Note: the PDK is modified. The flow below ran on IHP SG13G2 with a modified .lib file, in which the cells' delays, pin capacitances and power were randomly rescaled. The results are therefore not those of the original IHP SG13G2. The other PDK files (.lef, .gds, wire RC) are unchanged.

--- src/rtl/restoring_divider.sv ---
// Sequential radix-2 restoring divider: one quotient bit per clock,
// start/busy handshake with a done pulse and a divide-by-zero flag.
module restoring_divider #(
  parameter int MBITS = 12,
  parameter int NBITS = 8,
  parameter int DBITS = MBITS + NBITS
) (
  input  logic             clk,
  input  logic             rst,
  input  logic             start,
  input  logic [DBITS-1:0] dvd,
  input  logic [NBITS-1:0] dvr,
  output logic             busy,
  output logic             done,
  output logic [DBITS-1:0] quot,
  output logic [NBITS-1:0] rem,
  output logic             div_zero
);

  localparam int CW = $clog2(DBITS + 1);

  typedef enum logic {IDLE, RUN} state_t;

  state_t           state;
  logic [DBITS-1:0] dvd_sr;
  logic [NBITS-1:0] dvr_r;
  logic [NBITS:0]   pr;
  logic [DBITS-1:0] q_sr;
  logic [CW-1:0]    cnt;

  logic [NBITS:0]   pr_shift;
  logic [NBITS:0]   pr_next;
  logic             q_bit;
  logic [DBITS-1:0] q_next;

  // One restoring step: shift in the next dividend bit, subtract if it fits.
  always_comb begin
    pr_shift = {pr[NBITS-1:0], dvd_sr[DBITS-1]};
    q_bit    = (pr_shift >= {1'b0, dvr_r});
    pr_next  = q_bit ? (pr_shift - {1'b0, dvr_r}) : pr_shift;
    q_next   = {q_sr[DBITS-2:0], q_bit};
  end

  always_ff @(posedge clk) begin
    if (rst) begin
      state    <= IDLE;
      dvd_sr   <= '0;
      dvr_r    <= '0;
      pr       <= '0;
      q_sr     <= '0;
      cnt      <= '0;
      busy     <= 1'b0;
      done     <= 1'b0;
      quot     <= '0;
      rem      <= '0;
      div_zero <= 1'b0;
    end else begin
      done <= 1'b0;
      case (state)
        IDLE: begin
          if (start) begin
            if (dvr != '0) begin
              dvd_sr   <= dvd;
              dvr_r    <= dvr;
              pr       <= '0;
              q_sr     <= '0;
              cnt      <= CW'(DBITS);
              busy     <= 1'b1;
              div_zero <= 1'b0;
              state    <= RUN;
            end else begin
              // Divide by zero completes immediately without a RUN phase.
              quot     <= '1;
              rem      <= dvd[NBITS-1:0];
              div_zero <= 1'b1;
              done     <= 1'b1;
            end
          end
        end
        RUN: begin
          dvd_sr <= {dvd_sr[DBITS-2:0], 1'b0};
          pr     <= pr_next;
          q_sr   <= q_next;
          cnt    <= cnt - CW'(1);
          if (cnt == CW'(1)) begin
            quot  <= q_next;
            rem   <= pr_next[NBITS-1:0];
            done  <= 1'b1;
            busy  <= 1'b0;
            state <= IDLE;
          end
        end
        default: state <= IDLE;
      endcase
    end
  end

endmodule

--- config.mk ---
export PLATFORM = ihp-sg13g2
export DESIGN_NAME = restoring_divider
export DESIGN_NICKNAME = d
export VERILOG_FILES = /design/src/rtl/restoring_divider.sv
export SDC_FILE = /design/constraint.sdc
export NUM_CORES = 1
export LEC_CHECK = 0
export BUFFER_PORTS_ARGS = -buffer_cell sg13g2_buf_4
export CORE_MARGIN = 22
export CORE_UTILIZATION = 30
export CTS_BUF_LIST = sg13g2_buf_8 sg13g2_buf_16
export DETAILED_ROUTE_END_ITERATION = 7
export GPL_ROUTABILITY_DRIVEN = 0
export HOLD_SLACK_MARGIN = 0.05
export LIB_FILES = /design/modified/sg13g2_stdcell_typ_1p20V_25C.lib
export PLACE_DENSITY = 0.59
export REMOVE_ABC_BUFFERS = 1
export SYNTH_ARGS = -nofsm -noshare
export SYNTH_HDL_FRONTEND = slang
export SYNTH_SLANG_ARGS = --single-unit
--- constraint.sdc ---
create_clock -name clk -period 1.6 [get_ports clk]
set_input_delay 0.16 -clock clk [delete_from_list [all_inputs] [get_ports clk]]
set_output_delay 0.16 -clock clk [all_outputs]
set_load 0.05 [all_outputs]
--- ihp-sg13g2_excerpts/config.mk ---
# Excerpt of ihp-sg13g2/config.mk
# A value set with ?= is a default, which the design's own settings replace.
export DONT_USE_CELLS += \
sg13g2_lgcp_1 \
sg13g2_sighold \
sg13g2_slgcp_1 \
sg13g2_dfrbp_2
export IO_PLACER_V ?= Metal2
export IO_PLACER_H ?= Metal3
export CORE_MARGIN ?= 17.5
export PLACE_DENSITY ?= 0.65
export MIN_ROUTING_LAYER    ?= Metal2
export MAX_ROUTING_LAYER    ?= Metal5
--- ihp-sg13g2_excerpts/tech.lef ---
# Excerpt of ihp-sg13g2/lef/sg13g2_tech.lef
LAYER Metal1
  TYPE ROUTING ;
  DIRECTION HORIZONTAL ;
  PITCH 0.42 ;
  WIDTH 0.16 ;
END Metal1
LAYER Metal2
  TYPE ROUTING ;
  DIRECTION VERTICAL ;
  PITCH 0.48 ;
  WIDTH 0.20 ;
END Metal2
LAYER Metal3
  TYPE ROUTING ;
  DIRECTION HORIZONTAL ;
  PITCH 0.42 ;
  WIDTH 0.20 ;
END Metal3
LAYER Metal4
  TYPE ROUTING ;
  DIRECTION VERTICAL ;
  PITCH 0.48 ;
  WIDTH 0.20 ;
END Metal4
LAYER Metal5
  TYPE ROUTING ;
  DIRECTION HORIZONTAL ;
  PITCH 0.42 ;
  WIDTH 0.20 ;
END Metal5
# Excerpt of ihp-sg13g2/lef/sg13g2_stdcell.lef
SITE CoreSite
  CLASS CORE ;
  SIZE 0.48 BY 3.78 ;
END CoreSite
--- ihp-sg13g2_excerpts/setRC.tcl ---
# Excerpt of ihp-sg13g2/setRC.tcl
# kohm/um and pF/um, for estimates until the routed wires are extracted.
set_layer_rc -layer Metal2 -resistance 2.53519E-03 -capacitance 1.69121E-04
set_layer_rc -layer Metal3 -resistance 1.54329E-03 -capacitance 1.82832E-04
set_layer_rc -layer Metal4 -resistance 6.31424E-04 -capacitance 1.66454E-04
set_layer_rc -layer Metal5 -resistance 6.84051E-04 -capacitance 8.57431E-05
set_wire_rc -signal -resistance 2.07259E-03 -capacitance 1.73072E-04
set_wire_rc -clock -resistance 2.48603E-03 -capacitance 1.44812E-04
--- ihp-sg13g2_excerpts/modified/cells.lib ---
/* Modified .lib (not the original IHP SG13G2 values) */
/* Excerpt of the modified library that the flow read. Cells: for some kinds of gate, the type with
   the most total area after synthesis of the first run. Some cells of the worst setup path after
   layout of the first run are included. Some of that path's arcs have their delay table, with only
   the index points near the path's slews and loads. Where several tables fit an arc's edges, the
   slowest sets its delay; tables that set no delay on this path are left out. The other tables are
   samples, cut to their first index points. Other cells, attributes and tables are omitted. */
/* /design/modified/sg13g2_stdcell_typ_1p20V_25C.lib (modified) */
library (sg13g2_stdcell_typ_1p20V_25C) {
  delay_model : table_lookup;
  capacitive_load_unit (1,pf);
  leakage_power_unit : "1pW";
  time_unit : "1ns";
  voltage_unit : "1V";
  nom_voltage : 1.2;
  power_lut_template (POWER_7x7ds1) {
    variable_1 : input_transition_time;
    variable_2 : total_output_net_capacitance;
  }
  lu_table_template (TIMING_DELAY_7x7ds1) {
    variable_1 : input_net_transition;
    variable_2 : total_output_net_capacitance;
  }
  power_lut_template (passive_POWER_7x1ds1) {
    variable_1 : input_transition_time;
  }
  cell (sg13g2_a21oi_1) {
    area : 9.072;
    cell_leakage_power : 68.6862;
    pin (Y) {
      direction : "output";
      function : "!((A1*A2)+B1)";
      max_capacitance : 0.3;
      internal_power () {
        related_pin : "B1";
        rise_power (POWER_7x7ds1) {
          index_1 ("0.0186, 0.0966");
          index_2 ("0.001, 0.0234");
          values ( \
            "0.00388041, 0.00465464", \
            "0.00377756, 0.00422402" \
          );
        }
      }
    }
    pin (A1) {
      direction : "input";
      capacitance : 0.0030742;
      rise_capacitance : 0.00304564;
      fall_capacitance : 0.00310276;
    }
    pin (A2) {
      direction : "input";
      capacitance : 0.00311048;
      rise_capacitance : 0.00315774;
      fall_capacitance : 0.00306322;
    }
    pin (B1) {
      direction : "input";
      capacitance : 0.00293586;
      rise_capacitance : 0.00300778;
      fall_capacitance : 0.00286395;
    }
  }
  cell (sg13g2_a221oi_1) {
    area : 14.5152;
    pin (Y) {
      direction : "output";
      function : "!((A1*A2)+(B1*B2)+C1)";
      max_capacitance : 0.3;
      timing () {
        related_pin : "B1";
        timing_sense : negative_unate;
        timing_type : combinational;
        when : "(A1 * !A2 * B2 * !C1)";
        cell_rise (TIMING_DELAY_7x7ds1) {
          index_1 ("0.0186, 0.0966");
          index_2 ("0.001, 0.0234, 0.039");
          values ( \
            "0.09639, 0.299194, 0.438125", \
            "0.123326, 0.32921, 0.468743" \
          );
        }
      }
    }
    pin (A1) {
      direction : "input";
      capacitance : 0.00302588;
      rise_capacitance : 0.00300008;
      fall_capacitance : 0.00305169;
    }
    pin (A2) {
      direction : "input";
      capacitance : 0.00306252;
      rise_capacitance : 0.00311178;
      fall_capacitance : 0.00301327;
    }
    pin (B1) {
      direction : "input";
      capacitance : 0.00298302;
      rise_capacitance : 0.00297453;
      fall_capacitance : 0.00299151;
    }
    pin (B2) {
      direction : "input";
      capacitance : 0.003081;
      rise_capacitance : 0.00314695;
      fall_capacitance : 0.00301506;
    }
    pin (C1) {
      direction : "input";
      capacitance : 0.00291302;
      rise_capacitance : 0.00299204;
      fall_capacitance : 0.002834;
    }
  }
  cell (sg13g2_and4_1) {
    area : 14.5152;
    cell_leakage_power : 77.4736;
    pin (X) {
      direction : "output";
      function : "(A*B*C*D)";
      max_capacitance : 0.3;
      timing () {
        related_pin : "A";
        timing_sense : positive_unate;
        timing_type : combinational;
        cell_rise (TIMING_DELAY_7x7ds1) {
          index_1 ("0.0186, 0.0966");
          index_2 ("0.001, 0.0234, 0.039");
          values ( \
            "0.118334, 0.204516, 0.251907", \
            "0.149614, 0.23651, 0.283816" \
          );
        }
      }
    }
    pin (A) {
      direction : "input";
      capacitance : 0.00279633;
      rise_capacitance : 0.00278055;
      fall_capacitance : 0.00281211;
    }
    pin (B) {
      direction : "input";
      capacitance : 0.00294503;
      rise_capacitance : 0.00298571;
      fall_capacitance : 0.00290435;
    }
    pin (C) {
      direction : "input";
      capacitance : 0.0029396;
      rise_capacitance : 0.00299126;
      fall_capacitance : 0.00288794;
    }
    pin (D) {
      direction : "input";
      capacitance : 0.002949;
      rise_capacitance : 0.0030118;
      fall_capacitance : 0.00288619;
    }
  }
  cell (sg13g2_buf_1) {
    area : 7.2576;
    cell_leakage_power : 93.7694;
    pin (X) {
      direction : "output";
      function : "A";
      max_capacitance : 0.3;
      timing () {
        related_pin : "A";
        timing_sense : positive_unate;
        timing_type : combinational;
        cell_rise (TIMING_DELAY_7x7ds1) {
          index_1 ("0.0186, 0.0966");
          index_2 ("0.001, 0.0234");
          values ( \
            "0.0516889, 0.119928", \
            "0.0862933, 0.155197" \
          );
        }
      }
    }
    pin (A) {
      direction : "input";
      capacitance : 0.00307821;
      rise_capacitance : 0.00311811;
      fall_capacitance : 0.00303831;
    }
  }
  cell (sg13g2_dfrbpq_1) {
    area : 48.9888;
    cell_leakage_power : 581.988;
    pin (Q) {
      direction : "output";
      function : "IQ";
      max_capacitance : 0.3;
      timing () {
        related_pin : "CLK";
        timing_sense : non_unate;
        timing_type : rising_edge;
        cell_rise (TIMING_DELAY_7x7ds1) {
          index_1 ("0.0186, 0.0966");
          index_2 ("0.001, 0.0234, 0.039");
          values ( \
            "0.118797, 0.168383, 0.201303", \
            "0.147351, 0.197374, 0.230382" \
          );
        }
      }
    }
    pin (CLK) {
      direction : "input";
      capacitance : 0.00351749;
      rise_capacitance : 0.00377107;
      fall_capacitance : 0.00322165;
      internal_power () {
        rise_power (passive_POWER_7x1ds1) {
          index_1 ("0.0186, 0.0966, 0.174");
          values ( \
            "0.0198842, 0.0191889, 0.0192364" \
          );
        }
      }
    }
    pin (D) {
      direction : "input";
      capacitance : 0.00180292;
      rise_capacitance : 0.0017901;
      fall_capacitance : 0.00181574;
    }
    pin (RESET_B) {
      direction : "input";
      capacitance : 0.00646006;
      rise_capacitance : 0.00647267;
      fall_capacitance : 0.00644954;
    }
    ff (IQ,IQN) {
      clear : "RESET_B'";
      clocked_on : "CLK";
      next_state : "D";
    }
  }
  cell (sg13g2_inv_1) {
    area : 5.4432;
    cell_leakage_power : 32.7617;
    pin (Y) {
      direction : "output";
      function : "!(A)";
      max_capacitance : 0.3;
      timing () {
        related_pin : "A";
        timing_sense : negative_unate;
        timing_type : combinational;
        cell_rise (TIMING_DELAY_7x7ds1) {
          index_1 ("0.0186, 0.0966");
          index_2 ("0.001, 0.0234");
          values ( \
            "0.0162461, 0.0670686", \
            "0.0314684, 0.100629" \
          );
        }
      }
    }
    pin (A) {
      direction : "input";
      capacitance : 0.00381371;
      rise_capacitance : 0.00388254;
      fall_capacitance : 0.00374489;
    }
  }
  cell (sg13g2_mux2_1) {
    area : 18.144;
    cell_leakage_power : 251.266;
    pin (X) {
      direction : "output";
      function : "(!S*A0)+(S*A1)";
      max_capacitance : 0.3;
      timing () {
        related_pin : "S";
        timing_sense : negative_unate;
        timing_type : combinational;
        when : "(A0 * !A1)";
        cell_fall (TIMING_DELAY_7x7ds1) {
          index_1 ("0.0966, 0.174, 0.3294");
          index_2 ("0.001, 0.0234");
          values ( \
            "0.173712, 0.240377", \
            "0.195199, 0.261745", \
            "0.22602, 0.292661" \
          );
        }
      }
    }
    pin (A0) {
      direction : "input";
      capacitance : 0.0035591;
      rise_capacitance : 0.00361345;
      fall_capacitance : 0.00350474;
    }
    pin (A1) {
      direction : "input";
      capacitance : 0.0036923;
      rise_capacitance : 0.00374643;
      fall_capacitance : 0.00363817;
    }
    pin (S) {
      direction : "input";
      capacitance : 0.0064644;
      rise_capacitance : 0.00652364;
      fall_capacitance : 0.00640516;
    }
  }
  cell (sg13g2_nand2_1) {
    area : 7.2576;
    cell_leakage_power : 41.4353;
    pin (Y) {
      direction : "output";
      function : "!(A*B)";
      max_capacitance : 0.3;
    }
    pin (A) {
      direction : "input";
      capacitance : 0.00288593;
      rise_capacitance : 0.00292764;
      fall_capacitance : 0.00284422;
    }
    pin (B) {
      direction : "input";
      capacitance : 0.00297812;
      rise_capacitance : 0.00309603;
      fall_capacitance : 0.0028602;
    }
  }
  cell (sg13g2_nand2b_1) {
    area : 9.072;
    pin (Y) {
      direction : "output";
      function : "!(!A_N*B)";
      max_capacitance : 0.3;
      timing () {
        related_pin : "B";
        timing_sense : negative_unate;
        timing_type : combinational;
        cell_fall (TIMING_DELAY_7x7ds1) {
          index_1 ("0.0966, 0.174, 0.3294");
          index_2 ("0.001, 0.0234");
          values ( \
            "0.0605574, 0.166286", \
            "0.0746716, 0.196843", \
            "0.0930674, 0.247272" \
          );
        }
      }
    }
    pin (A_N) {
      direction : "input";
      capacitance : 0.00224218;
      rise_capacitance : 0.0022721;
      fall_capacitance : 0.00221226;
    }
    pin (B) {
      direction : "input";
      capacitance : 0.00302537;
      rise_capacitance : 0.00314371;
      fall_capacitance : 0.00290704;
    }
  }
  cell (sg13g2_nor2_1) {
    area : 7.2576;
    cell_leakage_power : 53.9003;
    pin (Y) {
      direction : "output";
      function : "!(A+B)";
      max_capacitance : 0.3;
      internal_power () {
        related_pin : "B";
        rise_power (POWER_7x7ds1) {
          index_1 ("0.0186, 0.0966");
          index_2 ("0.001, 0.0234");
          values ( \
            "0.00272673, 0.00323673", \
            "0.0026249, 0.00292754" \
          );
        }
      }
    }
    pin (A) {
      direction : "input";
      capacitance : 0.00319271;
      rise_capacitance : 0.00316279;
      fall_capacitance : 0.00322264;
    }
    pin (B) {
      direction : "input";
      capacitance : 0.00306501;
      rise_capacitance : 0.00314241;
      fall_capacitance : 0.00298761;
    }
  }
  cell (sg13g2_nor4_2) {
    area : 21.7728;
    pin (Y) {
      direction : "output";
      function : "!(A+B+C+D)";
      max_capacitance : 0.6;
      timing () {
        related_pin : "C";
        timing_sense : negative_unate;
        timing_type : combinational;
        cell_rise (TIMING_DELAY_7x7ds1) {
          index_1 ("0.0186, 0.0966");
          index_2 ("0.001, 0.0468");
          values ( \
            "0.096979, 0.388496", \
            "0.122075, 0.416187" \
          );
        }
      }
    }
    pin (A) {
      direction : "input";
      capacitance : 0.00604682;
      rise_capacitance : 0.00597697;
      fall_capacitance : 0.00611667;
    }
    pin (B) {
      direction : "input";
      capacitance : 0.00600302;
      rise_capacitance : 0.0059848;
      fall_capacitance : 0.00602122;
    }
    pin (C) {
      direction : "input";
      capacitance : 0.00595566;
      rise_capacitance : 0.00598516;
      fall_capacitance : 0.00592617;
    }
    pin (D) {
      direction : "input";
      capacitance : 0.00581067;
      rise_capacitance : 0.00600461;
      fall_capacitance : 0.00561672;
    }
  }
  cell (sg13g2_o21ai_1) {
    area : 9.072;
    cell_leakage_power : 82.316;
    pin (Y) {
      direction : "output";
      function : "!((A1+A2)*B1)";
      max_capacitance : 0.3;
      timing () {
        related_pin : "A2";
        timing_sense : negative_unate;
        timing_type : combinational;
        cell_rise (TIMING_DELAY_7x7ds1) {
          index_1 ("0.0966, 0.174, 0.3294");
          index_2 ("0.001, 0.0234, 0.039");
          values ( \
            "0.0720759, 0.206633, 0.294967", \
            "0.0890044, 0.235172, 0.323865", \
            "0.113427, 0.288223, 0.382143" \
          );
        }
      }
    }
    pin (A1) {
      direction : "input";
      capacitance : 0.00438302;
      rise_capacitance : 0.00450343;
      fall_capacitance : 0.0042626;
    }
    pin (A2) {
      direction : "input";
      capacitance : 0.00434278;
      rise_capacitance : 0.0045858;
      fall_capacitance : 0.00409976;
    }
    pin (B1) {
      direction : "input";
      capacitance : 0.00417252;
      rise_capacitance : 0.00428951;
      fall_capacitance : 0.00405553;
    }
  }
  cell (sg13g2_or3_1) {
    area : 12.7008;
    cell_leakage_power : 69.4961;
    pin (X) {
      direction : "output";
      function : "(A+B+C)";
      max_capacitance : 0.3;
      timing () {
        related_pin : "A";
        timing_sense : positive_unate;
        timing_type : combinational;
        cell_rise (TIMING_DELAY_7x7ds1) {
          index_1 ("0.0186, 0.0966");
          index_2 ("0.001, 0.0234");
          values ( \
            "0.0684298, 0.140129", \
            "0.111769, 0.183886" \
          );
        }
      }
    }
    pin (A) {
      direction : "input";
      capacitance : 0.002698;
      rise_capacitance : 0.002709;
      fall_capacitance : 0.00268701;
    }
    pin (B) {
      direction : "input";
      capacitance : 0.00262874;
      rise_capacitance : 0.00266696;
      fall_capacitance : 0.00259052;
    }
    pin (C) {
      direction : "input";
      capacitance : 0.0024992;
      rise_capacitance : 0.00259937;
      fall_capacitance : 0.00239905;
    }
  }
  cell (sg13g2_tiehi) {
    area : 7.2576;
    cell_leakage_power : 59.2274;
    pin (L_HI) {
      direction : "output";
      function : "1";
    }
  }
  cell (sg13g2_xnor2_1) {
    area : 14.5152;
    cell_leakage_power : 165.552;
    pin (Y) {
      direction : "output";
      function : "!(A^B)";
      max_capacitance : 0.3;
      timing () {
        related_pin : "A";
        timing_sense : non_unate;
        timing_type : combinational;
        cell_rise (TIMING_DELAY_7x7ds1) {
          index_1 ("0.0186, 0.0966, 0.174");
          index_2 ("0.001, 0.0234, 0.039");
          values ( \
            "0.0538521, 0.184551, 0.273584", \
            "0.0811184, 0.216397, 0.30579", \
            "0.0980567, 0.243903, 0.334069" \
          );
        }
      }
    }
    pin (A) {
      direction : "input";
      capacitance : 0.00646506;
      rise_capacitance : 0.00650323;
      fall_capacitance : 0.00642689;
    }
    pin (B) {
      direction : "input";
      capacitance : 0.00585156;
      rise_capacitance : 0.00587605;
      fall_capacitance : 0.00582706;
    }
  }
}
# results with the modified .lib
# Word-level counts from Yosys, hierarchy flattened
# Cells that the tools add are included.
[word_totals]
rom_bits = 0
regBits = 92
latch_bits = 0
elab_cells = 59
memories = 0
ram_bits = 0
output_inout_bits = 31
[classes]
n_mux = 33
magnitude_cmp = 1
multipliers = 0
n_bitwise = 1
addsub = 2
n_eq_ne = 5
n_reduce_logical = 6
div_mod_pow = 0
shift = 0
[op_table]
columns = ["op", "n"]
rows = [
  ["$mux 20", 5],
  ["$pmux 20 s2", 2],
  ["$mux 8", 6],
  ["$mux 19", 2],
  ["$pmux 19 s2", 1],
  ["$pmux 8 s2", 2],
  ["$mux 5", 2],
  ["$pmux 5 s2", 1],
  ["$ge 9x8->1", 1],
  ["$mux 1", 9],
  ["$reduce_and 3->1", 3],
  ["$reduce_bool 8->1", 1],
  ["$sub 8x8->8", 1],
  ["$ne 2x2->1 const B", 3],
  ["$pmux 1 s2", 3],
  ["$eq 5x1->1 const B", 1],
  ["$sub 5x1->5 const B", 1],
  ["$reduce_and 2->1", 2],
  ["$ne 2x1->1 const B", 1],
  ["$not 1->1", 1],
]

# Longest topological paths before layout
# Gate-level depths: netlist of the first run.
[logic_depth]
depth_word = 4
depth_mapped = 10
depth_no_buf = 7

# Worst setup path after synthesis of the first run
# Ideal clock, no wire load.
[synth_timing]
path_type = "reg-to-reg"
from = "register dvd_sr[19]"
to = "register rem[5]"
required_time_ns = 1.495
setup_time_ns = 0.105
path_slack_ns = 0.317
path_stages_with_launch = 10
synth_period_minus_slack_ns = 1.283
path_buffers = 2
t_arrival_ns = 1.178
cell_sequence = "dfrbpq_1 > nand3b_1 > and3_2 > nor4_1 > nor3_1 > a21o_1 > buf_8 > buf_8 > a21oi_1 > nor4_2"
[synth_between]
elab_chain_len = 4
elab_cells_between_ends = 5
[synth_lines]
columns = ["element", "line", "source"]
rows = [
  ["start: declaration", "25", "logic [DBITS-1:0] dvd_sr;"],
  ["start signal: assignment", "63", "dvd_sr <= dvd;"],
  ["start signal: assignment", "81", "dvd_sr <= {dvd_sr[DBITS-2:0], 1'b0};"],
  ["$sub 8x8->8 or $ge 9x8->1 (tied branches)", "40, 39", ""],
  ["$mux 8 *", "40", "pr_next = q_bit ? (pr_shift - {1'b0, dvr_r}) : pr_shift;"],
  ["$mux 8 *", "85", "if (cnt == CW'(1)) begin"],
  ["$pmux 8 s2 *", "59", "case (state)"],
  ["end signal: assignment", "74", "rem <= dvd[NBITS-1:0];"],
  ["end signal: assignment", "87", "rem <= pr_next[NBITS-1:0];"],
  ["end: declaration", "16", "output logic [NBITS-1:0] rem,"],
]
# Every way passes the cells marked *; elsewhere a longest branch is shown, timed or not. The select of a mux whose other input is x is not followed.
# A chain may end at the register's enable or synchronous reset.

# Worst setup path after layout of the first run
[layout_timing]
from = "register dvr_r[0]"
to = "register rem[6]"
[layout_between]
elab_chain_len = 4
elab_cells_between_ends = 5
[layout_lines]
columns = ["element", "line", "source"]
rows = [
  ["start: declaration", "26", "logic [NBITS-1:0] dvr_r;"],
  ["start signal: assignment", "64", "dvr_r <= dvr;"],
  ["$sub 8x8->8 or $ge 9x8->1 (tied branches)", "40, 39", ""],
  ["$mux 8 *", "40", ""],
  ["$mux 8 *", "85", ""],
  ["$pmux 8 s2 *", "59", ""],
]
# Marked as above.

# Cells and area after synthesis of the first run, for the excerpt's cell types
[synth_cell_usage]
columns = ["cell_type", "n", "area_um2"]
rows = [
  ["dfrbpq_1", 92, 4507.0],
  ["nor2_1", 80, 580.6],
  ["a21oi_1", 51, 462.7],
  ["o21ai_1", 37, 335.7],
  ["nand2_1", 44, 319.3],
  ["buf_1", 31, 225.0],
  ["nand2b_1", 18, 163.3],
  ["xnor2_1", 7, 101.6],
  ["mux2_1", 5, 90.7],
  ["inv_1", 16, 87.1],
  ["nor4_2", 4, 87.1],
  ["and4_1", 5, 72.6],
  ["a221oi_1", 3, 43.5],
  ["or3_1", 3, 38.1],
  ["tiehi", 1, 7.3],
  ["other types (19)", 158, 1721.4],
  ["all cells", 555, 8843.0],
]

# Worst setup path after layout of the first run, arc by arc
# With extracted wires. A load is pins plus wire; the timer also models wire resistance, so a delay can differ from the table's value at that load.
[layout_path_start]
path_type = "reg-to-reg"
launch_clk_at_ns = 0.3585
[layout_path_arcs]
columns = ["cell_type", "pins", "edge_in_out", "wire_delay_in_ns", "input_transition_ns", "output_load_pF", "cell_delay_ns"]
rows = [
  ["dfrbpq_1", "CLK->Q", "rise->rise", 0.0000, 0.0340, 0.0379, 0.2044],
  ["nand2b_1", "B->Y", "rise->fall", 0.0005, 0.1208, 0.0085, 0.1018],
  ["a221oi_1", "B1->Y", "fall->rise", 0.0001, 0.0693, 0.0041, 0.1425],
  ["a21o_1", "A2->X", "rise->rise", 0.0000, 0.1217, 0.0112, 0.1598],
  ["a221oi_1", "A2->Y", "rise->fall", 0.0002, 0.0598, 0.0142, 0.1343],
  ["o21ai_1", "A2->Y", "fall->rise", 0.0001, 0.1273, 0.0348, 0.2822],
  ["mux2_1", "S->X", "rise->fall", 0.0004, 0.2998, 0.0094, 0.2451],
  ["nor4_2", "C->Y", "fall->rise", 0.0001, 0.0528, 0.0034, 0.1232],
]
[layout_capture]
t_arrival_ns = 1.7534
required_time_ns = 1.8579
path_slack_ns = 0.1045

# results with the modified .lib
==> results of run 1 <==
## synth_stat cells (5+ instances only)
master,instances,share of area
nor3_1,11,0.011
buf_1,31,0.025
o21ai_1,37,0.038
nor4_1,17,0.021
dfrbpq_1,92,0.51
nand2_1,44,0.036
a21o_1,6,0.0086
nand3_1,17,0.017
nor2b_1,39,0.040
inv_1,16,0.0098
nor2_1,80,0.066
nand4_1,5,0.0062
and4_1,5,0.0082
nand3b_1,25,0.036
mux2_1,5,0.010
a21oi_1,51,0.052
nand2b_1,18,0.018
a22oi_1,11,0.013
xnor2_1,7,0.011
## flip-flops by register name, summed over array words and instances, names as in the netlist, 5 cells and up
name and flops:
rem 8, pr 8, quot 20, dvd_sr 20, cnt 5, dvr_r 8, q_sr 19
## cell families (layout without fill, tap and decap cells)
logic type | count (synthesis) | in the layout | synth area share
AOI/OAI and AO/OA | 109 | 109 | 0.119
xor gates and xnor gates | 9 | 9 | 0.0148
buffers and inverters | 58 | 189 | 0.0550
DFF | 92 | 92 | 0.510
muxes | 5 | 5 | 0.0103
other | 1 | 92 | 0.000821
and+or+nand+nor | 281 | 281 | 0.291
## critical path, cell delays in order (launching register included)
cell      delay, ps
dfrbpq_1        200
nand2b_1        100
a221oi_1        140
a21o_1          160
a221oi_1        130
o21ai_1         280
mux2_1          250
nor4_2          120
## metal layers
metal | part of all wire | global-route usage | vias to the layer above
Metal5 | 0 | 0 | -
Metal4 | 0.0086 | 0 | 0
Metal3 | 0.44 | 0.0848 | 23
Metal2 | 0.55 | 0.130 | 1814
Metal1 | - | - | 2318
## what timing repair did
item / in CTS / in global routing
hold buffers: 27 / 0
hold endpoints to repair: 27 / 0
endpoints found under the setup margin: 0 / 10
gates resized for setup: 0 / 3
## area by class of cell
class	count	area share
sequential	92	0.384
multi-input combinational	404	0.329
timing repair buffer	152	0.157
clock buffer	17	0.0638
tie	92	0.0569
inverter	16	0.00742
clock inverter	4	0.00185
## final timing paths
path	from	end	slack, ps
max	dvr_r[0]	rem[6]	100
min	dvd[7]	rem[7]	100
max reg2reg	dvr_r[0]	rem[6]	100
min reg2reg	div_zero	div_zero	240
## power breakdown
| group | switching [W] | internal, W | total [W] |
|---|---|---|---|
| logic | 0.000393 | 0.000325 | 0.000718 |
| registers | 0.0000478 | 0.00582 | 0.00587 |
| clock network | 0.000875 | 0.00154 | 0.00242 |
## metrics by stage
| step | hold slack (ps) | utilization |
|---|---|---|
| after detailed placement | 236 | 0.360 |
| final | 95.4 | 0.403 |
| after floorplan | 206 | - |
| after CTS | 71.9 | 0.402 |
| after global placement | 235 | 0.360 |
| after global routing | 98.6 | 0.403 |
## layout by cell type, fill, tap and decap left out, types with 27 or more instances in the layout
cell type / Yosys / routed
dfrbpq_1: 92 / 92
tiehi: 1 / 92
nor2_1: 80 / 80
buf_4: 3 / 61
buf_1: 31 / 53
a21oi_1: 51 / 51
nand2_1: 44 / 43
nor2b_1: 39 / 39
o21ai_1: 37 / 37
dlygate4sd3_1: 0 / 27
==> results.md, run 1 <==
- Outcome: finished, violations left
- Violated checks: fanout limit
- Setup Viol. Count Final: 0
- Post-Route Setup TNS: 0 ps
- Core area: 29100 um^2
- Sequential cell area: 4510 um^2
- Post-synthesis register bit count: 92
- Average wire per cell in the routed design: 22.7 um
- Violation count after the first detailed-route iteration: 125
- Buffer type at the clock tree root: buf_8
- Max Freq: 669 MHz
- Via density: 5.35
- Critical path start-end classification: reg2reg
- Global Route Usage Sum: 0.0525
- Overflow after GRT: 0
- Post-detailed-placement half-perimeter wirelength: 13700 um
- Maximum buffer depth of the clock tree: 2
- Wire length of the first global-routing pass: 27700 um
- Worst Setup End Kind: register
- CTS H-Tree Depth: 4
- PwrDens: 767 nW/um^2
- Row count: 45
- Final critical delay including setup and external delays: 1500 ps
- Final Total Pwr: 0.00900 W
- Transition time of the tightest slew-check pin: 300 ps
- Hold/Removal Path Class: in2reg
- Number of instances in the synthesized netlist: 555
- Synthesis Warnings: 1
- Vias after detailed routing: 4155
- Metal4 WL: 152 um
- Maximum vdd drop: 0.00869 V
- PnR worst setup slack: 104 ps
- Synth Flop Type: dfrbpq_1
- Top-level port count: 62
- Number of antenna-violating nets in the routed design: 0
- Drt total wl: 17600 um
- Maximum net fanout on the critical path: 8
- Maxcap violations: 0
- Number of setup buffers added after CTS: 0
- Layout Nets: 806
- Worst EP arrival: 1750 ps
- Count of placed standard cells including taps: 729
- Leakage power summed over all cells: 1150 nW
- Number of cells on the worst reg-to-reg path: 7
- Share of final-layout standard cells stronger than drive strength 1: 0.129
- Final Skew: 5.67 ps
- Proportion of synthesized chip area in sequential cells: 0.510
- Worst slack, placed: 94.0 ps
- Number of different library cells in the post-synthesis netlist: 34
- Via count of the first global-routing pass: 4440
- Count of port buffers added during placement: 61
- Final number of hold-violating endpoints: 0
- Drt drc: 0
- Number of standard cells in the final layout excluding fillers: 777
- Crit share post-route: 0.935
- Clock Latency Late Sink: 360 ps
- Mean Syn Cell Area: 15.9 um^2
- Die X-Extent: 216 um
- Cell area after synthesis: 8840 um^2
- Die Ht: 216 um
- Number of buffers added by the clock tree synthesis step: 17
- Effective utilization at floorplan: 0.303
- Worst slew margin relative to its limit: 0.880
- Endpoint required time on the critical path: 1860 ps
- Number of antenna violations at the first check in global routing: 0
- Fill cell total of the finished layout: 1851
- Setup repair after global routing missed its margin: no
- Clock tree from TritonCTS: built
- WHS Path Cells: 4
- Finished Cell Area: 11700 um^2
- Area grow syn2layout: 32.8%
- Cell area reported after detailed placement: 10500 um^2
- Multi-input logic area: 3870 um^2
- Area of the die: 46500 um^2
- Amount of wire on Metal3 after detailed routing: 7800 um
- First-pass DRT Iterations: 4
- Number of inserted diodes: 0
- Number of well-tap cells placed: 0
- CTS Sinks: 92
- Number of max-fanout violations in the final report: 1
- Nature of the critical path startpoint: register
- CTS clk-pin slew, worst paths: 30 ps
- Metal2 routed wirelength after detailed routing: 9660 um
- Max-slew violations: 0
- Pin count of the biggest net entering global routing: 17
Note: power is estimated with default switching activity, not from simulation.
==> inputs of run 2 (changes only) <==
--- a/config.mk
+++ b/config.mk
@@ -14,6 +14,7 @@
 export HOLD_SLACK_MARGIN = 0.05
 export LIB_FILES = /design/modified/sg13g2_stdcell_typ_1p20V_25C.lib
 export PLACE_DENSITY = 0.59
+export RECOVER_POWER = 50
 export REMOVE_ABC_BUFFERS = 1
 export SYNTH_ARGS = -nofsm -noshare
 export SYNTH_HDL_FRONTEND = slang
# results with the modified .lib
==> run 2 against run 1 <==
The flow still finishes with violations (fanout limit); critical path depth unchanged; sequential cell count unchanged; cell count unchanged; largest power group unchanged.
==> results.md, run 2 (synthesis gave the netlist of run 1 again) <==
- Share of final-layout standard cells stronger than drive strength 1: 0.0862 (-0.0425)
- Worst reg2reg endpoint: rem[6]
- Worst slew margin relative to its limit: 0.880 (about the same)
- Transition time of the tightest slew-check pin: 300 ps (+0.0355 ps)
- Worst EP arrival: 1750 ps (about the same)
- Clock tree from TritonCTS: built
- Vias after detailed routing: 4180 (+0.60%)
- Sw Share: 0.146 (about the same)
- First-pass DRT Iterations: 4 (unchanged)
- Maxcap violations: 0 (unchanged)
- Drt total wl: 17700 um (+0.32%)
- Max Freq: 668 MHz (about the same)
- Crit share post-route: 0.935 (about the same)
- Critical path start-end classification: reg2reg
- Nature of the critical path startpoint: register
- Die X-Extent: 216 um (unchanged)
- Post-Route Setup TNS: 0 ps (unchanged)
- Number of max-fanout violations in the final report: 1 (unchanged)
- Endpoint required time on the critical path: 1860 ps (about the same)
- Registers with the highest flip-flop counts: dvd_sr: 20 flops, quot: 20 flops, q_sr: 19 flops
- Metal4 WL: 101 um (-34%)
- Via count of the first global-routing pass: 4440 (unchanged)
- Wire length of the first global-routing pass: 27700 um (unchanged)
- Area of the die: 46500 um^2 (unchanged)
- Violated checks: fanout limit
- Area grow syn2layout: 30.2%
- Outcome: finished, violations left
- Top-level port count: 62 (unchanged)
- Worst Setup End Kind: register
- Number of buffers added by the clock tree synthesis step: 17 (unchanged)
- Drt drc: 0 (unchanged)
- Startpoint of the lowest-slack register-to-register path: dvr_r[0]
- Buffer type at the clock tree root: buf_8
- CTS Sinks: 92 (unchanged)
- Row count: 45 (unchanged)
- Pin count of the biggest net entering global routing: 17 (unchanged)
- Violation count after the first detailed-route iteration: 135 (+8.0%)
- Number of cells on the worst reg-to-reg path: 7 (unchanged)
- Overflow after GRT: 0 (unchanged)
- Setup Viol. Count Final: 0 (unchanged)
- WHS Path Cells: 4 (unchanged)
- Internal power contribution: 0.00767 W (-0.20%)
- Maximum net fanout on the critical path: 8 (unchanged)
- Final critical delay including setup and external delays: 1500 ps (+0.534 ps)
- Clock Latency Late Sink: 360 ps (about the same)
- R2r setup slk: 100 ps (about the same)
- Max-slew violations: 0 (unchanged)
- CTS H-Tree Depth: 4 (unchanged)
- Hold Crit Endpoint: rem[7]
- Leakage power summed over all cells: 1150 nW (+0.50%)
- Proportion of power drawn by flip-flops and latches: 0.653 (about the same)
- Count of placed standard cells including taps: 729 (unchanged)
- Layout Nets: 806 (unchanged)
- Number of inserted diodes: 0 (unchanged)
- Count of port buffers added during placement: 61 (unchanged)
- Worst Min Path Start: dvd[7]
- Hold/Removal Path Class: in2reg
- Final Skew: 5.69 ps (+0.0280 ps)
- Number of well-tap cells placed: 0 (unchanged)
- CTS clk-pin slew, worst paths: 30 ps (about the same)
- Effective utilization at floorplan: 0.303 (unchanged)
- Commonest non-fill, non-tap cells in the layout: dfrbpq_1 (92), tiehi (92), buf_1 (86)
- Number of antenna-violating nets in the routed design: 0 (unchanged)
- Post-detailed-placement half-perimeter wirelength: 13700 um (unchanged)
- Power share of the clock group: 0.269 (about the same)
- Final number of hold-violating endpoints: 0 (unchanged)
- Average wire per cell in the routed design: 22.7 um (+0.32%)
- Number of antenna violations at the first check in global routing: 0 (unchanged)
- Global Route Usage Sum: 0.0525 (unchanged)
- PwrDens: 781 nW/um^2 (+1.8%)
- Core area: 29100 um^2 (unchanged)
- Maximum vdd drop: 0.00865 V (-0.48%)
- Maximum buffer depth of the clock tree: 2 (unchanged)
- Number of standard cells in the final layout excluding fillers: 777 (unchanged)
- Setup repair after global routing missed its margin: no
- Metal2 routed wirelength after detailed routing: 9700 um (+0.45%)
- Amount of wire on Metal3 after detailed routing: 7850 um (+0.65%)
- Via density: 5.38 (+0.60%)
- Switching power total: 0.00131 W (-0.16%)
- Comb pwr share: 0.078 (-0.002)
- Die Ht: 216 um (unchanged)
## run 2: cell count changes in the layout (fill, tap and decap cells not counted)
cell   before  now
buf_4      61   30
buf_1      53   86
buf_2       9    7
## run 2: critical path: stages, from the launching register on
cell	delay [ps]
dfrbpq_1	200
nand2b_1	100
a221oi_1	140
a21o_1	160
a221oi_1	130
o21ai_1	280
mux2_1	250
nor4_2	120
## run 2: through the flow
stage                     utilization  hold slack, ps  cell area, um^2  setup slack, ps  total power, W
final                           0.395            96.8            11500              104         0.00899
after global routing            0.395            98.6            11500             2.27         0.00919
after global placement          0.360             235            10500             75.3         0.00660
after floorplan                     -             206             9100             -988         0.00635
after detailed placement        0.360             236            10500             94.0         0.00660
after CTS                       0.402            71.9            11700             68.7         0.00905
## run 2: how the worst max path moves through the flow
stage	start	end	slack (ps)	depth (start not counted)
floorplan	state	rem[1]	-990	7
global placement	dvr[3]	quot[13]	80	9
detailed placement	dvr[3]	rem[6]	90	10
CTS	dvr[3]	quot[13]	70	10
global route	dvr[3]	quot[10]	2	10
finish	dvr_r[0]	rem[6]	100	7
## run 2: layout make-up
type	instances	area [um^2]
clock inverters	4	21.8
multi-input cells	404	3870
clock buffers	17	749
fillers	1877	17600
tie cells	92	668
flip-flops and latches	92	4510
inverters	16	87.1
repair buffers	152	1610
## run 2: repair_timing
action	CTS	global route
endpoints found under the setup margin	0	10
endpoints found under the hold margin	27	0
hold buffers	27	0
gates resized for setup	0	3
setup buffers	0	0
## run 2: metal layers
metal / part of all wire / GRT usage
Metal2: 0.55 / 0.130
Metal3: 0.44 / 0.0848
Metal4: 0.0057 / 0
Metal5: 0.00068 / 0
## run 2: power groups by stage
stage | Clock [W] | Sequential, W | Combinational (W)
2_1_floorplan | 0 | 0.00597 | 0.000371
3_3_place_gp | 0 | 0.00593 | 0.000668
3_5_place_dp | 0 | 0.00593 | 0.000670
4_1_cts | 0.00246 | 0.00587 | 0.000719
5_1_grt | 0.00254 | 0.00587 | 0.000772
6_report | 0.00241 | 0.00587 | 0.000703
==> inputs of run 3 (changes only) <==
--- a/config.mk
+++ b/config.mk
@@ -6,16 +6,15 @@
 export NUM_CORES = 1
 export LEC_CHECK = 0
 export BUFFER_PORTS_ARGS = -buffer_cell sg13g2_buf_4
-export CORE_MARGIN = 22
 export CORE_UTILIZATION = 30
 export CTS_BUF_LIST = sg13g2_buf_8 sg13g2_buf_16
 export DETAILED_ROUTE_END_ITERATION = 7
-export GPL_ROUTABILITY_DRIVEN = 0
 export HOLD_SLACK_MARGIN = 0.05
 export LIB_FILES = /design/modified/sg13g2_stdcell_typ_1p20V_25C.lib
 export PLACE_DENSITY = 0.59
 export RECOVER_POWER = 50
 export REMOVE_ABC_BUFFERS = 1
+export SETUP_SLACK_MARGIN = 0.4
 export SYNTH_ARGS = -nofsm -noshare
 export SYNTH_HDL_FRONTEND = slang
 export SYNTH_SLANG_ARGS = --single-unit
# results with the modified .lib
==> run 3 against run 2 <==
Core utilization grew 1.5 points; maximum frequency up 7.0%; total power is 1.1% higher; worst setup slack gained 97 ps; sequential cell count unchanged; design area up 3.7%; via count is 0.36% higher; clock-buffer cell count stayed put; the run still ends with fanout limit unresolved; combinational power is 16% higher; global-route usage is 0.41 points higher; non-clock buffer count grew 24; worst hold slack worse by 16 ps.
==> results.md, run 3 (synthesis gave the netlist of run 1 again) <==
- Violated checks: fanout limit
- Top-level port count: 62 (unchanged)
- Hold/Removal Path Class: in2reg
- Number of buffers added by the clock tree synthesis step: 17 (unchanged)
- Effective utilization at floorplan: 0.303 (unchanged)
- Util after Layout: 0.410 (+0.0147)
- Crit share post-route: 0.874 (-0.0608)
- Clock tree from TritonCTS: built
- Drt total wl: 17600 um (-0.42%)
- PwrDens: 761 nW/um^2 (-2.6%)
- Max-slew violations: 0 (unchanged)
- Area grow syn2layout: 35.0%
- Final number of hold-violating endpoints: 0 (unchanged)
- Critical path buffers and inverters: 1 (+1)
- CTS Sinks: 92 (unchanged)
- Post-Route Setup TNS: 0 ps (unchanged)
- Maximum vdd drop: 0.00876 V (+1.4%)
- Maximum buffer depth of the clock tree: 2 (unchanged)
- Die X-Extent: 207 um (-4.2%)
- Worst hold slack: 80.9 ps (-16.0 ps)
- Maxcap violations: 0 (unchanged)
- Outcome: finished, violations left
- Wire length of the first global-routing pass: 27700 um (+0.18%)
- RD Place Congestion: 0.476
- Maximum net fanout on the critical path: 6 (-2)
- Worst Setup End Kind: register
- Average wire per cell in the routed design: 22.0 um (-3.4%)
- Share of final-layout standard cells stronger than drive strength 1: 0.126 (+0.0399)
- Cell chain of the critical path: nand2b_2 -> and3_2 -> nor2_2 -> a221oi_1 -> o21ai_1 -> buf_1 -> mux2_1 -> nand4_1
- Global Route Usage Sum: 0.0565 (+0.00406)
- Worst Min Path Start: dvd[7]
- Max Freq: 715 MHz (+7.0%)
- Via count of the first global-routing pass: 4527 (+2.0%)
- Area of the die: 42700 um^2 (-8.2%)
- Nature of the critical path startpoint: register
- Number of antenna-violating nets in the routed design: 0 (unchanged)
- Worst path slowest cell: a221oi_1
- Critical path start-end classification: reg2reg
- Setup Viol. Count Final: 0 (unchanged)
- Worst slack, placed: -6.99 ps (-101 ps)
- CTS clk-pin slew, worst paths: 30 ps (about the same)
- Cell family with most CP delay: compound AO/OA/AOI/OAI gates
- Biggest cell delay along the critical path: 240 ps (-40 ps)
- Leakage power summed over all cells: 1130 nW (-2.0%)
- Number of antenna violations at the first check in global routing: 0 (unchanged)
- Registers with the highest flip-flop counts: dvd_sr: 20 flops, quot: 20 flops, q_sr: 19 flops
- Number of cells on the worst reg-to-reg path: 8 (+1)
- Worst EP arrival: 1660 ps (-90 ps)
- R2r setup slk: 200 ps (+100 ps)
- Number of inserted diodes: 0 (unchanged)
- Layout Nets: 830 (+3.0%)
- Row count: 45 (unchanged)
- Count of port buffers added during placement: 61 (unchanged)
- Count of placed standard cells including taps: 735 (+0.82%)
- Commonest non-fill, non-tap cells in the layout: buf_1 (94), tiehi (92), dfrbpq_1 (85)
- Number of well-tap cells placed: 0 (unchanged)
- Worst reg2reg endpoint: pr[6]
- Clock Latency Late Sink: 360 ps (about the same)
- First-pass DRT Iterations: 4 (unchanged)
- Hold Crit Endpoint: dvd_sr[7]
- Die Ht: 207 um (-4.2%)
- Via density: 5.24 (-2.6%)
- Transition time of the tightest slew-check pin: 272 ps (-27.5 ps)
- Final Skew: 6.65 ps (+0.961 ps)
- Violation count after the first detailed-route iteration: 152 (+13%)
- Number of standard cells in the final layout excluding fillers: 801 (+3.1%)
- Pin count of the biggest net entering global routing: 17 (unchanged)
- Setup repair after global routing missed its margin: yes
- Overflow after GRT: 0 (unchanged)
- Startpoint of the lowest-slack register-to-register path: pr[1]
- Endpoint required time on the critical path: 1860 ps (about the same)
- Drt drc: 0 (unchanged)
- WHS Path Cells: 3 (-1)
- CTS H-Tree Depth: 4 (unchanged)
- Number of max-fanout violations in the final report: 1 (unchanged)
- Final critical delay including setup and external delays: 1400 ps (-97.3 ps)
- Buffer type at the clock tree root: buf_8
- Post-detailed-placement half-perimeter wirelength: 13700 um (-0.17%)
- Leading cell type in the layout, fill and taps excluded: buf_1
- Core area: 29100 um^2 (unchanged)
- Vias after detailed routing: 4195 (+0.36%)
- PnR worst setup slack: 201 ps (+97.3 ps)
- Worst slew margin relative to its limit: 0.891 (+0.0110)
-- run 3: cell types whose count changed in the layout (fill, tap and decap cells not counted), sizes merged --
cell         change
dlygate4sd3      +1
buf             +23
-- run 3: final cells by class --
class	count	area, um^2
flip-flops and latches	92	4520
clock buffers	17	749
multi-input cells	404	3940
tie cells	92	668
fillers	1876	17200
inverters	16	87.1
clock inverters	4	21.8
repair buffers	176	1960
-- run 3: what timing repair did --
action | CTS | global route
setup endpoints to repair | 41 | 49
resized for setup | 37 | 17
hold buffers | 28 | 0
setup buffers | 12 | 5
pin swaps | 14 | 13
hold endpoints to repair | 28 | 0
-- run 3: how the worst max path moves through the flow --
stage                from      end  slack (ps)  depth (start not counted)
2_1_floorplan       state   rem[1]        -990                          7
3_3_place_gp       dvr[3]  quot[9]          60                          8
3_5_place_dp       dvr[3]  quot[4]          -7                          8
4_1_cts        dvd_sr[19]   rem[6]         190                          7
5_1_grt        dvd_sr[19]   rem[7]         110                          8
6_report            pr[1]    pr[6]         200                          8
-- run 3: stage by stage --
step,power [W],cell area (um^2)
after CTS,0.00914,12100
after floorplan,0.00635,9100
final,0.00908,11900
after detailed placement,0.00659,10500
after global placement,0.00659,10500
after global routing,0.00931,11900
-- run 3: where the power goes --
| part | switching, W | internal (W) | total (W) |
|---|---|---|---|
| combinational | 0.000417 | 0.000395 | 0.000812 |
| sequential | 0.0000480 | 0.00583 | 0.00588 |
| clock | 0.000854 | 0.00154 | 0.00239 |
-- run 3: routing by layer --
| layer | wire length [um] | track usage |
|---|---|---|
| Metal5 | 0 | 0 |
| Metal4 | 211 | 0.000624 |
| Metal3 | 7710 | 0.0933 |
| Metal2 | 9670 | 0.136 |
-- run 3: worst register-to-register path: cells and delay by family, from the launching register on --
| kind | cells | stage delay, ps |
|---|---|---|
| AOI/OAI and AO/OA | 2 | 450 |
| buffers and inverters | 1 | 130 |
| DFF | 1 | 150 |
| muxes | 1 | 140 |
| and+or+nand+nor | 4 | 440 |
